==> config.mk <==
export PLATFORM = ihp-sg13g2
export DESIGN_NAME = ex_muldiv_stage_flat
export DESIGN_NICKNAME = d
export VERILOG_FILES = /design/src/rtl/ex_muldiv_if.sv /design/src/rtl/ex_muldiv_stage.sv /design/src/flat_wrapper.sv
export SDC_FILE = /design/constraint.sdc
export NUM_CORES = 2
export LEC_CHECK = 0
export BUFFER_PORTS_ARGS = -buffer_cell sg13g2_buf_4
export CORE_UTILIZATION = 60
export DETAILED_ROUTE_END_ITERATION = 10
export HOLD_SLACK_MARGIN = 0.1
export PLACE_DENSITY = 0.76
export SKIP_LAST_GASP = 1
export SLEW_MARGIN = 15
export SYNTH_ARGS = -nofsm -noshare
export SYNTH_HDL_FRONTEND = slang
export SYNTH_SLANG_ARGS = --single-unit
==> constraint.sdc <==
create_clock -name clk -period 21.3 [get_ports clk]
set_input_delay 3.195 -clock clk [delete_from_list [all_inputs] [get_ports clk]]
set_output_delay 3.195 -clock clk [all_outputs]
set_load 0.02 [all_outputs]
==> src/rtl/ex_muldiv_if.sv <==
// ex_muldiv_if: execute-stage operand, control and result bundle for ex_muldiv_stage
interface ex_muldiv_if #(parameter int DATA_WIDTH = 32);
  logic [3:0] ALUControlE;
  logic ALUSrcE;
  logic [2:0] funct3E;
  logic BranchE;
  logic JumpE;
  logic JALRE;
  logic MulDivE;
  logic [1:0] ResultSrcE;
  logic FlushE;
  logic [DATA_WIDTH-1:0] RD1E;
  logic [DATA_WIDTH-1:0] RD2E;
  logic [DATA_WIDTH-1:0] PCE;
  logic [DATA_WIDTH-1:0] ImmExtE;
  logic [DATA_WIDTH-1:0] ALUResultM;
  logic [DATA_WIDTH-1:0] ResultW;
  logic [1:0] ForwardAE;
  logic [1:0] ForwardBE;
  logic [DATA_WIDTH-1:0] ALUResultE;
  logic [DATA_WIDTH-1:0] WriteDataE;
  logic PCSrcE;
  logic [DATA_WIDTH-1:0] PCTargetE;
  logic MemReadE;
  logic StallE;
  modport master (
    output ALUControlE, ALUSrcE, funct3E, BranchE, JumpE, JALRE, MulDivE, ResultSrcE, FlushE,
           RD1E, RD2E, PCE, ImmExtE, ALUResultM, ResultW, ForwardAE, ForwardBE,
    input ALUResultE, WriteDataE, PCSrcE, PCTargetE, MemReadE, StallE
  );
  modport slave (
    input ALUControlE, ALUSrcE, funct3E, BranchE, JumpE, JALRE, MulDivE, ResultSrcE, FlushE,
          RD1E, RD2E, PCE, ImmExtE, ALUResultM, ResultW, ForwardAE, ForwardBE,
    output ALUResultE, WriteDataE, PCSrcE, PCTargetE, MemReadE, StallE
  );
endinterface

==> src/rtl/ex_muldiv_stage.sv <==
// ex_muldiv_stage: RV32IM execute stage with forwarding, ALU, branch resolution and multi-cycle mul/div
module ex_muldiv_stage #(
  parameter int DATA_WIDTH = 32,
  parameter int MUL_LATENCY = 2
) (
  input logic clk,
  input logic rst,
  ex_muldiv_if.slave bus
);
  localparam int W = DATA_WIDTH;
  localparam int SW = $clog2(W);
  localparam int CW = $clog2(W);
  typedef enum logic [1:0] {IDLE, MUL, DIV, DONE} state_t;
  state_t state, state_n;
  logic [W-1:0] src_a, rd2, src_b, alu, op_a, op_b, a_r, b_r, quo, quo_n, rem, rem_n, dvs, res_r;
  logic [W-1:0] mag_a, mag_b, mul_res, short_res, fix_res, done_val;
  logic [W:0] rem_sh;
  logic [2*W-1:0] ma, mb, prod;
  logic [2:0] f3_r, op_f3, cnt;
  logic [CW-1:0] it;
  logic zero, cond, start, sa, sb, div0, ovf, short_path, ge;
  assign src_a = bus.ForwardAE == 2'b10 ? bus.ALUResultM : bus.ForwardAE == 2'b01 ? bus.ResultW : bus.RD1E;
  assign rd2 = bus.ForwardBE == 2'b10 ? bus.ALUResultM : bus.ForwardBE == 2'b01 ? bus.ResultW : bus.RD2E;
  assign src_b = bus.ALUSrcE ? bus.ImmExtE : rd2;
  always_comb begin
    alu = '0;
    case (bus.ALUControlE)
      4'b0000: alu = src_a + src_b;
      4'b0001: alu = src_a - src_b;
      4'b0010: alu = src_a & src_b;
      4'b0011: alu = src_a | src_b;
      4'b0100: alu = src_a ^ src_b;
      4'b0101: alu = {{(W-1){1'b0}}, $signed(src_a) < $signed(src_b)};
      4'b0110: alu = {{(W-1){1'b0}}, src_a < src_b};
      4'b0111: alu = src_a << src_b[SW-1:0];
      4'b1000: alu = src_a >> src_b[SW-1:0];
      4'b1001: alu = $signed(src_a) >>> src_b[SW-1:0];
      4'b1010: alu = src_b;
      default: alu = '0;
    endcase
  end
  assign zero = alu == '0;
  assign cond = bus.funct3E == 3'b000 ? zero : bus.funct3E == 3'b001 ? !zero :
                bus.funct3E[2] ? alu[0] ^ bus.funct3E[0] : 1'b0;
  assign bus.PCSrcE = !bus.MulDivE & (bus.JumpE | (bus.BranchE & cond));
  assign bus.PCTargetE = bus.JALRE ? {alu[W-1:1], 1'b0} : bus.PCE + bus.ImmExtE;
  assign bus.MemReadE = bus.ResultSrcE == 2'b01;
  assign bus.WriteDataE = rd2;
  assign start = state == IDLE && bus.MulDivE && !bus.FlushE;
  // In IDLE the live forwarded operands feed the unit so single-cycle paths resolve at start
  assign op_a = state == IDLE ? src_a : a_r;
  assign op_b = state == IDLE ? rd2 : b_r;
  assign op_f3 = state == IDLE ? bus.funct3E : f3_r;
  assign sa = op_a[W-1] & (op_f3 == 3'b001 | op_f3 == 3'b010 | op_f3 == 3'b100 | op_f3 == 3'b110);
  assign sb = op_b[W-1] & (op_f3 == 3'b001 | op_f3 == 3'b100 | op_f3 == 3'b110);
  assign mag_a = sa ? -op_a : op_a;
  assign mag_b = sb ? -op_b : op_b;
  assign ma = {{W{sa}}, op_a};
  assign mb = {{W{sb}}, op_b};
  assign prod = ma * mb;
  assign mul_res = op_f3[1:0] == 2'b00 ? prod[W-1:0] : prod[2*W-1:W];
  assign div0 = op_b == '0;
  assign ovf = !op_f3[0] && op_a == {1'b1, {(W-1){1'b0}}} && op_b == '1;
  assign short_path = div0 | ovf;
  assign short_res = div0 ? (op_f3[1] ? op_a : '1) : (op_f3[1] ? '0 : op_a);
  assign rem_sh = {rem, quo[W-1]};
  assign ge = rem_sh >= {1'b0, dvs};
  assign rem_n = ge ? rem_sh[W-1:0] - dvs : rem_sh[W-1:0];
  assign quo_n = {quo[W-2:0], ge};
  // Sign fix is folded into the last iteration's write of the result register
  assign fix_res = op_f3[1] ? (sa ? -rem_n : rem_n) : (sa ^ sb ? -quo_n : quo_n);
  assign done_val = !op_f3[2] ? mul_res : short_path ? short_res : fix_res;
  always_ff @(posedge clk)
    if (rst) state <= IDLE;
    else state <= state_n;
  always_comb begin
    state_n = bus.FlushE ? IDLE :
              state == IDLE ? (!bus.MulDivE ? IDLE : !op_f3[2] ? (MUL_LATENCY == 1 ? DONE : MUL) :
                               short_path ? DONE : DIV) :
              state == MUL ? (cnt == 3'd1 ? DONE : MUL) :
              state == DIV ? (it == CW'(W - 1) ? DONE : DIV) : IDLE;
  end
  always_comb begin
    bus.StallE = state == MUL || state == DIV || start;
    bus.ALUResultE = state == DONE ? res_r : alu;
  end
  always_ff @(posedge clk) begin
    if (rst) begin
      a_r <= '0;
      b_r <= '0;
      f3_r <= '0;
      cnt <= '0;
      it <= '0;
      rem <= '0;
      quo <= '0;
      dvs <= '0;
      res_r <= '0;
    end else begin
      if (start) begin
        a_r <= src_a;
        b_r <= rd2;
        f3_r <= bus.funct3E;
        cnt <= 3'(MUL_LATENCY - 1);
        it <= '0;
        rem <= '0;
        quo <= mag_a;
        dvs <= mag_b;
      end
      if (state == MUL) cnt <= cnt - 3'd1;
      if (state == DIV) begin
        it <= it + CW'(1);
        rem <= rem_n;
        quo <= quo_n;
      end
      if (state_n == DONE && state != DONE) res_r <= done_val;
    end
  end
endmodule

==> src/flat_wrapper.sv <==
// flat-port wrapper written by rule: the top's interface ports become plain ports
module ex_muldiv_stage_flat 
#(
  parameter int DATA_WIDTH = 32,
  parameter int MUL_LATENCY = 2
)
  (clk, rst, bus_ALUControlE, bus_ALUSrcE, bus_funct3E, bus_BranchE, bus_JumpE, bus_JALRE, bus_MulDivE, bus_ResultSrcE, bus_FlushE, bus_RD1E, bus_RD2E, bus_PCE, bus_ImmExtE, bus_ALUResultM, bus_ResultW, bus_ForwardAE, bus_ForwardBE, bus_ALUResultE, bus_WriteDataE, bus_PCSrcE, bus_PCTargetE, bus_MemReadE, bus_StallE);
  ex_muldiv_if #(.DATA_WIDTH(DATA_WIDTH)) bus_i ();
  input logic clk;
  input logic rst;
  input wire logic [$bits(bus_i.ALUControlE)-1:0] bus_ALUControlE;
  input wire logic [$bits(bus_i.ALUSrcE)-1:0] bus_ALUSrcE;
  input wire logic [$bits(bus_i.funct3E)-1:0] bus_funct3E;
  input wire logic [$bits(bus_i.BranchE)-1:0] bus_BranchE;
  input wire logic [$bits(bus_i.JumpE)-1:0] bus_JumpE;
  input wire logic [$bits(bus_i.JALRE)-1:0] bus_JALRE;
  input wire logic [$bits(bus_i.MulDivE)-1:0] bus_MulDivE;
  input wire logic [$bits(bus_i.ResultSrcE)-1:0] bus_ResultSrcE;
  input wire logic [$bits(bus_i.FlushE)-1:0] bus_FlushE;
  input wire logic [$bits(bus_i.RD1E)-1:0] bus_RD1E;
  input wire logic [$bits(bus_i.RD2E)-1:0] bus_RD2E;
  input wire logic [$bits(bus_i.PCE)-1:0] bus_PCE;
  input wire logic [$bits(bus_i.ImmExtE)-1:0] bus_ImmExtE;
  input wire logic [$bits(bus_i.ALUResultM)-1:0] bus_ALUResultM;
  input wire logic [$bits(bus_i.ResultW)-1:0] bus_ResultW;
  input wire logic [$bits(bus_i.ForwardAE)-1:0] bus_ForwardAE;
  input wire logic [$bits(bus_i.ForwardBE)-1:0] bus_ForwardBE;
  output wire logic [$bits(bus_i.ALUResultE)-1:0] bus_ALUResultE;
  output wire logic [$bits(bus_i.WriteDataE)-1:0] bus_WriteDataE;
  output wire logic [$bits(bus_i.PCSrcE)-1:0] bus_PCSrcE;
  output wire logic [$bits(bus_i.PCTargetE)-1:0] bus_PCTargetE;
  output wire logic [$bits(bus_i.MemReadE)-1:0] bus_MemReadE;
  output wire logic [$bits(bus_i.StallE)-1:0] bus_StallE;
  assign bus_i.ALUControlE = bus_ALUControlE;
  assign bus_i.ALUSrcE = bus_ALUSrcE;
  assign bus_i.funct3E = bus_funct3E;
  assign bus_i.BranchE = bus_BranchE;
  assign bus_i.JumpE = bus_JumpE;
  assign bus_i.JALRE = bus_JALRE;
  assign bus_i.MulDivE = bus_MulDivE;
  assign bus_i.ResultSrcE = bus_ResultSrcE;
  assign bus_i.FlushE = bus_FlushE;
  assign bus_i.RD1E = bus_RD1E;
  assign bus_i.RD2E = bus_RD2E;
  assign bus_i.PCE = bus_PCE;
  assign bus_i.ImmExtE = bus_ImmExtE;
  assign bus_i.ALUResultM = bus_ALUResultM;
  assign bus_i.ResultW = bus_ResultW;
  assign bus_i.ForwardAE = bus_ForwardAE;
  assign bus_i.ForwardBE = bus_ForwardBE;
  assign bus_ALUResultE = bus_i.ALUResultE;
  assign bus_WriteDataE = bus_i.WriteDataE;
  assign bus_PCSrcE = bus_i.PCSrcE;
  assign bus_PCTargetE = bus_i.PCTargetE;
  assign bus_MemReadE = bus_i.MemReadE;
  assign bus_StallE = bus_i.StallE;
  ex_muldiv_stage #(.DATA_WIDTH(DATA_WIDTH), .MUL_LATENCY(MUL_LATENCY)) u_core (.clk(clk), .rst(rst), .bus(bus_i));
endmodule
== Yosys cells after proc, flatten, opt, wreduce, memory -nomap -nowiden ==
Index checks and enable logic that the tools add are counted.
W data, S select, Z words.
Storage, ports and cells
  register bits: 205
  bits in latches: 0
  memory bits (writable): 0
  memory bits (read-only): 0
  input bits: 213
  output and inout port bits: 99
  logic and storage cells: 134
  memories: 0
Operators by class
  add/sub/neg operators: 10
  multipliers: 1
  div/mod/pow operators: 0
  magnitude comparators: 3
  eq/ne operators: 29
  shift operators: 3
  muxes and demuxes: 43
  bitwise logic cells: 16
  reductions and logical operators: 19
Operator list (count)
  $mux W32: 25
  $pmux W32 S11: 1
  $neg A32 Y32: 4
  $add A32 B32 Y32: 2
  $eq A32 B32 Y1 const B: 2
  $logic_not A32 Y1: 2
  $lt A32 B32 Y1: 2
  $mul A33 B33 Y64: 1
  $sub A32 B32 Y32: 2
  $ge A33 B32 Y1: 1
  $and A32 B32 Y32: 1
  $or A32 B32 Y32: 1
  $shl A32 B5 Y32: 1
  $shr A32 B5 Y32: 1
  $sshr A32 B5 Y32: 1
  $xor A32 B32 Y32: 1
  $eq A4 B3 Y1 const B: 4
  $mux W2: 7
  $eq A4 B4 Y1 const B: 3
  $eq A2 B2 Y1 const B: 5
  $mux W5: 2
  $eq A3 B1 Y1 const B: 3
  $mux W3: 3
  $eq A2 B1 Y1 const B: 4
  other kinds (19): 45

== Longest topological paths before layout ==
  word-level depth: 15
  gate-level depth with buffers: 58
  gate-level depth less buffers: 39

== Worst setup path after synthesis ==
OpenSTA, ideal clock, no wires.
  path kind: in2out
  from: input bus_ForwardBE[0]
  to: output bus_PCSrcE
  arrival: 8.267 ns
  data required time: 18.105 ns
  setup slack: 9.838 ns
  stages: 51
  buffers on the path: 13
  cell sequence: buf_4 buf_4 buf_8 buf_8 buf_4 mux2_1 buf_1 a21o_1 buf_1 a21oi_1 a221oi_1 o21ai_1 nand3_1 a21oi_1 a21oi_1 o21ai_1 nand3_1 buf_1 [15 not listed] a21oi_1 nor2_1 o21ai_1 nand2_1 o21ai_1 buf_1 a21o_1 buf_1 a21oi_1 a21oi_1 mux2_1 or2_1 buf_1 nor3_1 nand2_1 xnor2_1 nand3_1 a21oi_1
Between the ends
  longest elaborated chain between the ends: 13
  elaborated cells between the ends (all ways): 25
  classes of those cells: add/sub: 2; order compare: 2; eq/ne: 2; shift: 3; mux: 7; bitwise: 7; reduce/logical: 2
RTL lines
  start, declared: RTL line flat_wrapper.sv:27  | input wire logic [$bits(bus_i.ForwardBE)-1:0] bus_ForwardBE;
  $eq A2 B1 Y1: RTL line ex_muldiv_stage.sv:23  | assign rd2 = bus.ForwardBE == 2'b10 ? bus.ALUResultM : bus.ForwardBE == 2'b01 ? bus.ResultW : bus.RD2E;
  $mux W32: RTL line ex_muldiv_stage.sv:23
  $mux W32 (*): RTL line ex_muldiv_stage.sv:23
  via bus_WriteDataE[0]: RTL line flat_wrapper.sv:29  | output wire logic [$bits(bus_i.WriteDataE)-1:0] bus_WriteDataE;
  $mux W32 (*): RTL line ex_muldiv_stage.sv:24  | assign src_b = bus.ALUSrcE ? bus.ImmExtE : rd2;
  $sub A32 B32 Y32, or another cell as far along: RTL line ex_muldiv_stage.sv:29  | 4'b0001: alu = src_a - src_b;
  $pmux W32 S11 (*): RTL line ex_muldiv_stage.sv:27  | case (bus.ALUControlE)
  $logic_not A32 Y1 or $xor A1 B1 Y1 (tied branches): RTL line ex_muldiv_stage.sv:42, ex_muldiv_stage.sv:44
  $logic_not A1 Y1 or $mux W1 (tied branches): RTL line ex_muldiv_stage.sv:43, ex_muldiv_stage.sv:44
  $mux W1: RTL line ex_muldiv_stage.sv:43  | assign cond = bus.funct3E == 3'b000 ? zero : bus.funct3E == 3'b001 ? !zero :
  $mux W1 (*): RTL line ex_muldiv_stage.sv:43
  $and A1 B1 Y1 (*): RTL line ex_muldiv_stage.sv:45  | assign bus.PCSrcE = !bus.MulDivE & (bus.JumpE | (bus.BranchE & cond));
  $or A1 B1 Y1 (*): RTL line ex_muldiv_stage.sv:45
  $and A1 B1 Y1 (*): RTL line ex_muldiv_stage.sv:45
  end, declared: RTL line flat_wrapper.sv:30  | output wire logic [$bits(bus_i.PCSrcE)-1:0] bus_PCSrcE;
The timed path passes the listed nets; every way through them passes the cells marked *.

== Worst setup path in the final report ==
  from: input bus_ForwardBE[1]
  to: output bus_PCSrcE
Between the ends
  longest elaborated chain between the ends: 13
  elaborated cells between the ends (all ways): 25
  classes of those cells: add/sub: 2; order compare: 2; eq/ne: 2; shift: 3; mux: 7; bitwise: 7; reduce/logical: 2
RTL lines (RTL line)
  $eq A2 B1 Y1: ex_muldiv_stage.sv:23
  $mux W32: ex_muldiv_stage.sv:23
  $mux W32 (*): ex_muldiv_stage.sv:23
  $mux W32 (*): ex_muldiv_stage.sv:24
  $sub A32 B32 Y32, or another cell as far along: ex_muldiv_stage.sv:29
  $pmux W32 S11 (*): ex_muldiv_stage.sv:27
  $logic_not A32 Y1 or $xor A1 B1 Y1 (tied branches): ex_muldiv_stage.sv:42, ex_muldiv_stage.sv:44
  $logic_not A1 Y1 or $mux W1 (tied branches): ex_muldiv_stage.sv:43, ex_muldiv_stage.sv:44
  $mux W1: ex_muldiv_stage.sv:43
  $mux W1 (*): ex_muldiv_stage.sv:43
  $and A1 B1 Y1 (*): ex_muldiv_stage.sv:45
  $or A1 B1 Y1 (*): ex_muldiv_stage.sv:45
  $and A1 B1 Y1 (*): ex_muldiv_stage.sv:45
Every way passes the cells marked *; elsewhere a longest branch is shown, timed or not.

==> metrics.md <==
| Metric | Value |
|---|---|
| Worst path slowest cell | `a221oi_1` |
| Post-CTS Hold Buffers | `0` |
| CTS tree | `done` |
| Via Count | `roughly 110k` |
| Compound-Gate Fraction of Synth Area | `24.3%` |
| Avg Inst Size Synth | `between 10 and 15 sq um` |
| Final Util | `58.4%` |
| Die W | `547 um` |
| YS warnings | `1` |
| XOR/XNOR share of the synthesized area | `a little over a fifth` |
| Final setup viols | `0` |
| Main synth FF type | `dfrbpq_1` |
| Simple-Gate Fraction of Synth Area | `between 30% and 40%` |
| Fin crit share | `between 60 and 70%` |
| Pins over their slew limit | `0` |
| Filler instances | `15400` |
| Hold Crit Class | `flop to flop` |
| Nets | `about 15000` |
| Drt total wl | `a little over 500 mm` |
| Vias per cell | `between 7 and 8` |
| Synth area leader | `xnor2_1` |
| Crit end category | `output port` |
| Tap cell count | `0` |
| R2r endpoint | `u_core.res_r[23]` |
| Final std cells w/o fill | `roughly 14000` |
| First-pass GRT wire length | `roughly 740 mm` |
| Cells after DPL | `14300` |
| Number of global-route vias before repair | `between 90000 and 100k` |
| Clk buf depth | `3` |
| Unique cell type count in the Yosys netlist | `just over 40` |
| IO Pins | `between 300 and 400` |
| Worst Setup Path Type | `primary input to output port` |
| Synth top area share | `16.8%` |
| Top cell by count, worst path | `a21oi_1` |
| Register area share after synthesis | `under 10%` |
| Core area | `~260000 sq um` |
| Largest family of logic cells by synthesized area | `simple AND/OR/NAND/NOR gates` |
| Crit path largest cell delay | `~0.36 ns` |
| Initial antenna violation count | `0` |
| Hold Path Cell Cnt | `2` |
| DRT iter0 DRCs | `12800` |
| Maxcap violations | `0` |
| Clock-pin transition on the worst setup and hold timing paths | `approximately 0.030 ns` |
| R2R cell count | `45` |
| Cts bufs inserted | `31` |
| Mux cell area share after synthesis | `2.30%` |
| Port Buf Inserts | `roughly 310` |
| Worst hold start | `u_core.res_r[6]` |
| Clock Tree Root | `buf_16` |
| Max-fanout violation count | `0` |
| Worst-Skew Late Latency | `0.29 ns` |
| Share of cells above drive strength 1 | `around 2.6%` |
| Worst relative slew slack | `between 40% and 50%` |
| Die extent in y | `around 550 um` |
| Skew final | `~0.020 ns` |
| Post-Syn Area | `around 160000 sq um` |
| Post-DRT Antenna Nets | `0` |
| Worst Path Required | `roughly 18 ns` |
| GRT Util Overall | `a little over a fifth` |
| Cell Rows | `135` |
| GP Congestion | `just over 0.7` |
| Setup TNS | `0 ns` |
| Commonest cells post-synth | `nand2_1, xnor2_1, buf_1` |
| Slew @ Worst Pin | `~1.5 ns` |
| GRT overflow | `0` |
| Layout Area Growth over Synthesis | `-3.20%` |
| Detail-routed net length per standard cell | `approximately 36 um` |
| Crit path DAT | `between 9 and 10 ns` |
| RSZ-0062 raised after global routing | `false` |
| Crit-path max FO | `8` |
| Run status | `complete, no violations` |
| Cell Area, Placed | `about 150000 sq um` |
| Reg-to-Reg Start | `u_core.state[1]` |
| Post-route minimum period | `about 13 ns` |
| Drt drc | `0` |
| H-tree depth | `2` |
| Post-route cell area | `~150000 sq um` |
| Flops & latches, synth | `205` |
| Max Freq | `77.4 MHz` |
| Hold endpoint | `u_core.res_r[6]` |
| Post-DP HPWL | `between 400 and 500 mm` |
| Synthesized instance count | `about 15000` |
| Cts repair resizes | `0` |
| Top-count cell post-synth | `nand2_1` |
| Clock sink total | `~210` |
| R2R setup slack | `11.01 ns` |
| Post CTS Setup Buffer Count | `0` |
| Largest net degree at the start of global routing | `9` |
| Die footprint | `about 300000 sq um` |
| Worst setup SP type | `primary input` |
| Synth area leaders | `xnor2_1, nand2_1, o21ai_1` |
| Initial DRT Pass Iterations | `8` |
| Hold Vio Cnt, Final | `0` |
| Initial core utilization | `~60%` |
==> metal layers <==
layer / routed length [um] / share of wire (%) / track usage (%)
Metal2: 189000 / 36 / 44.3
Metal3: 218000 / 42 / 33.3
Metal4: 88400 / 17 / 6.24
Metal5: 23100 / 4.4 / 2.34
==> cell families after synthesis <==
group | after synthesis
other cells | 1
mux | 195
simple gates | 5886
xor+xnor | 2371
flops | 205
compound gates | 3792
buf+inv | 2507
==> sequential cells by signal (all words and copies together) (netlist names) <==
register      flops
u_core.a_r       32
u_core.b_r       32
u_core.cnt        3
u_core.dvs       32
u_core.f3_r       3
u_core.it         5
u_core.quo       32
u_core.rem       32
u_core.res_r     32
u_core.state      2
==> final cells by class <==
class | count | area, sq um | share of cell area (%)
clock buffer | 34 | 1520 | 0.998
antenna | 3 | 16.3 | 0.0107
tie | 205 | 1490 | 0.976
sequential | 205 | 10000 | 6.59
inverter | 271 | 1480 | 0.968
timing repair buffer | 1369 | 12200 | 8.00
multi-input combinational | 12200 | 126000 | 82.5
==> layout by cell type (no fill, tap or decap), types with 3 or more instances in the layout <==
cell type | Yosys | final
a21oi_2 | 8 | 8
nor2_2 | 4 | 4
antennanp | 0 | 3
and2_1 | 400 | 400
nand2b_1 | 269 | 269
or3_1 | 127 | 127
inv_1 | 271 | 271
mux2_1 | 191 | 191
a221oi_1 | 295 | 295
or4_1 | 10 | 10
nand2_2 | 6 | 6
xor2_1 | 547 | 547
xnor2_1 | 1824 | 1824
a21oi_1 | 1202 | 1202
buf_16 | 6 | 33
and4_1 | 38 | 38
dfrbpq_1 | 205 | 205
a22oi_1 | 463 | 463
nand3b_1 | 81 | 81
o21ai_1 | 1436 | 1436
nor3_1 | 194 | 194
nand4_1 | 277 | 277
and3_2 | 3 | 3
and3_1 | 112 | 112
a21o_1 | 387 | 387
or2_1 | 201 | 201
buf_4 | 185 | 311
nand3_1 | 511 | 511
tiehi | 1 | 205
mux4_1 | 4 | 4
nor4_1 | 59 | 59
nand2_1 | 2079 | 2079
nor2_1 | 1338 | 1338
buf_1 | 1597 | 1058
nor2b_1 | 171 | 171
==> worst max path at each step <==
stage | from | endpoint | slack [ns]
after global placement | bus_ForwardBE[1] | bus_PCSrcE | 8.73
after detailed placement | bus_ForwardBE[1] | bus_PCSrcE | 8.68
after floorplan | bus_ForwardBE[0] | bus_PCSrcE | 9.84
after global routing | bus_ForwardBE[1] | bus_PCSrcE | 8.04
final | bus_ForwardBE[1] | bus_PCSrcE | 8.38
after CTS | bus_ForwardBE[1] | bus_PCSrcE | 8.65
==> metrics by stage <==
step,hold WS (ns),setup WS [ns]
2_1_floorplan,0.277,9.84
3_3_place_gp,0.291,8.73
3_5_place_dp,0.301,8.68
4_1_cts,0.308,8.65
5_1_grt,0.326,8.04
6_report,0.310,8.38
==> worst max-delay path: cells and delay by family <==
| kind | cells | cell delay [ns] |
|---|---|---|
| mux | 2 | 0.43 |
| compound gates | 23 | 3.36 |
| simple gates | 12 | 1.61 |
| buf+inv | 5 | 0.89 |
| xor+xnor | 2 | 0.22 |
Power is left out: the tool's default activity adds up to more than one toggle a clock period on the data nets, which glitch-free logic cannot reach.
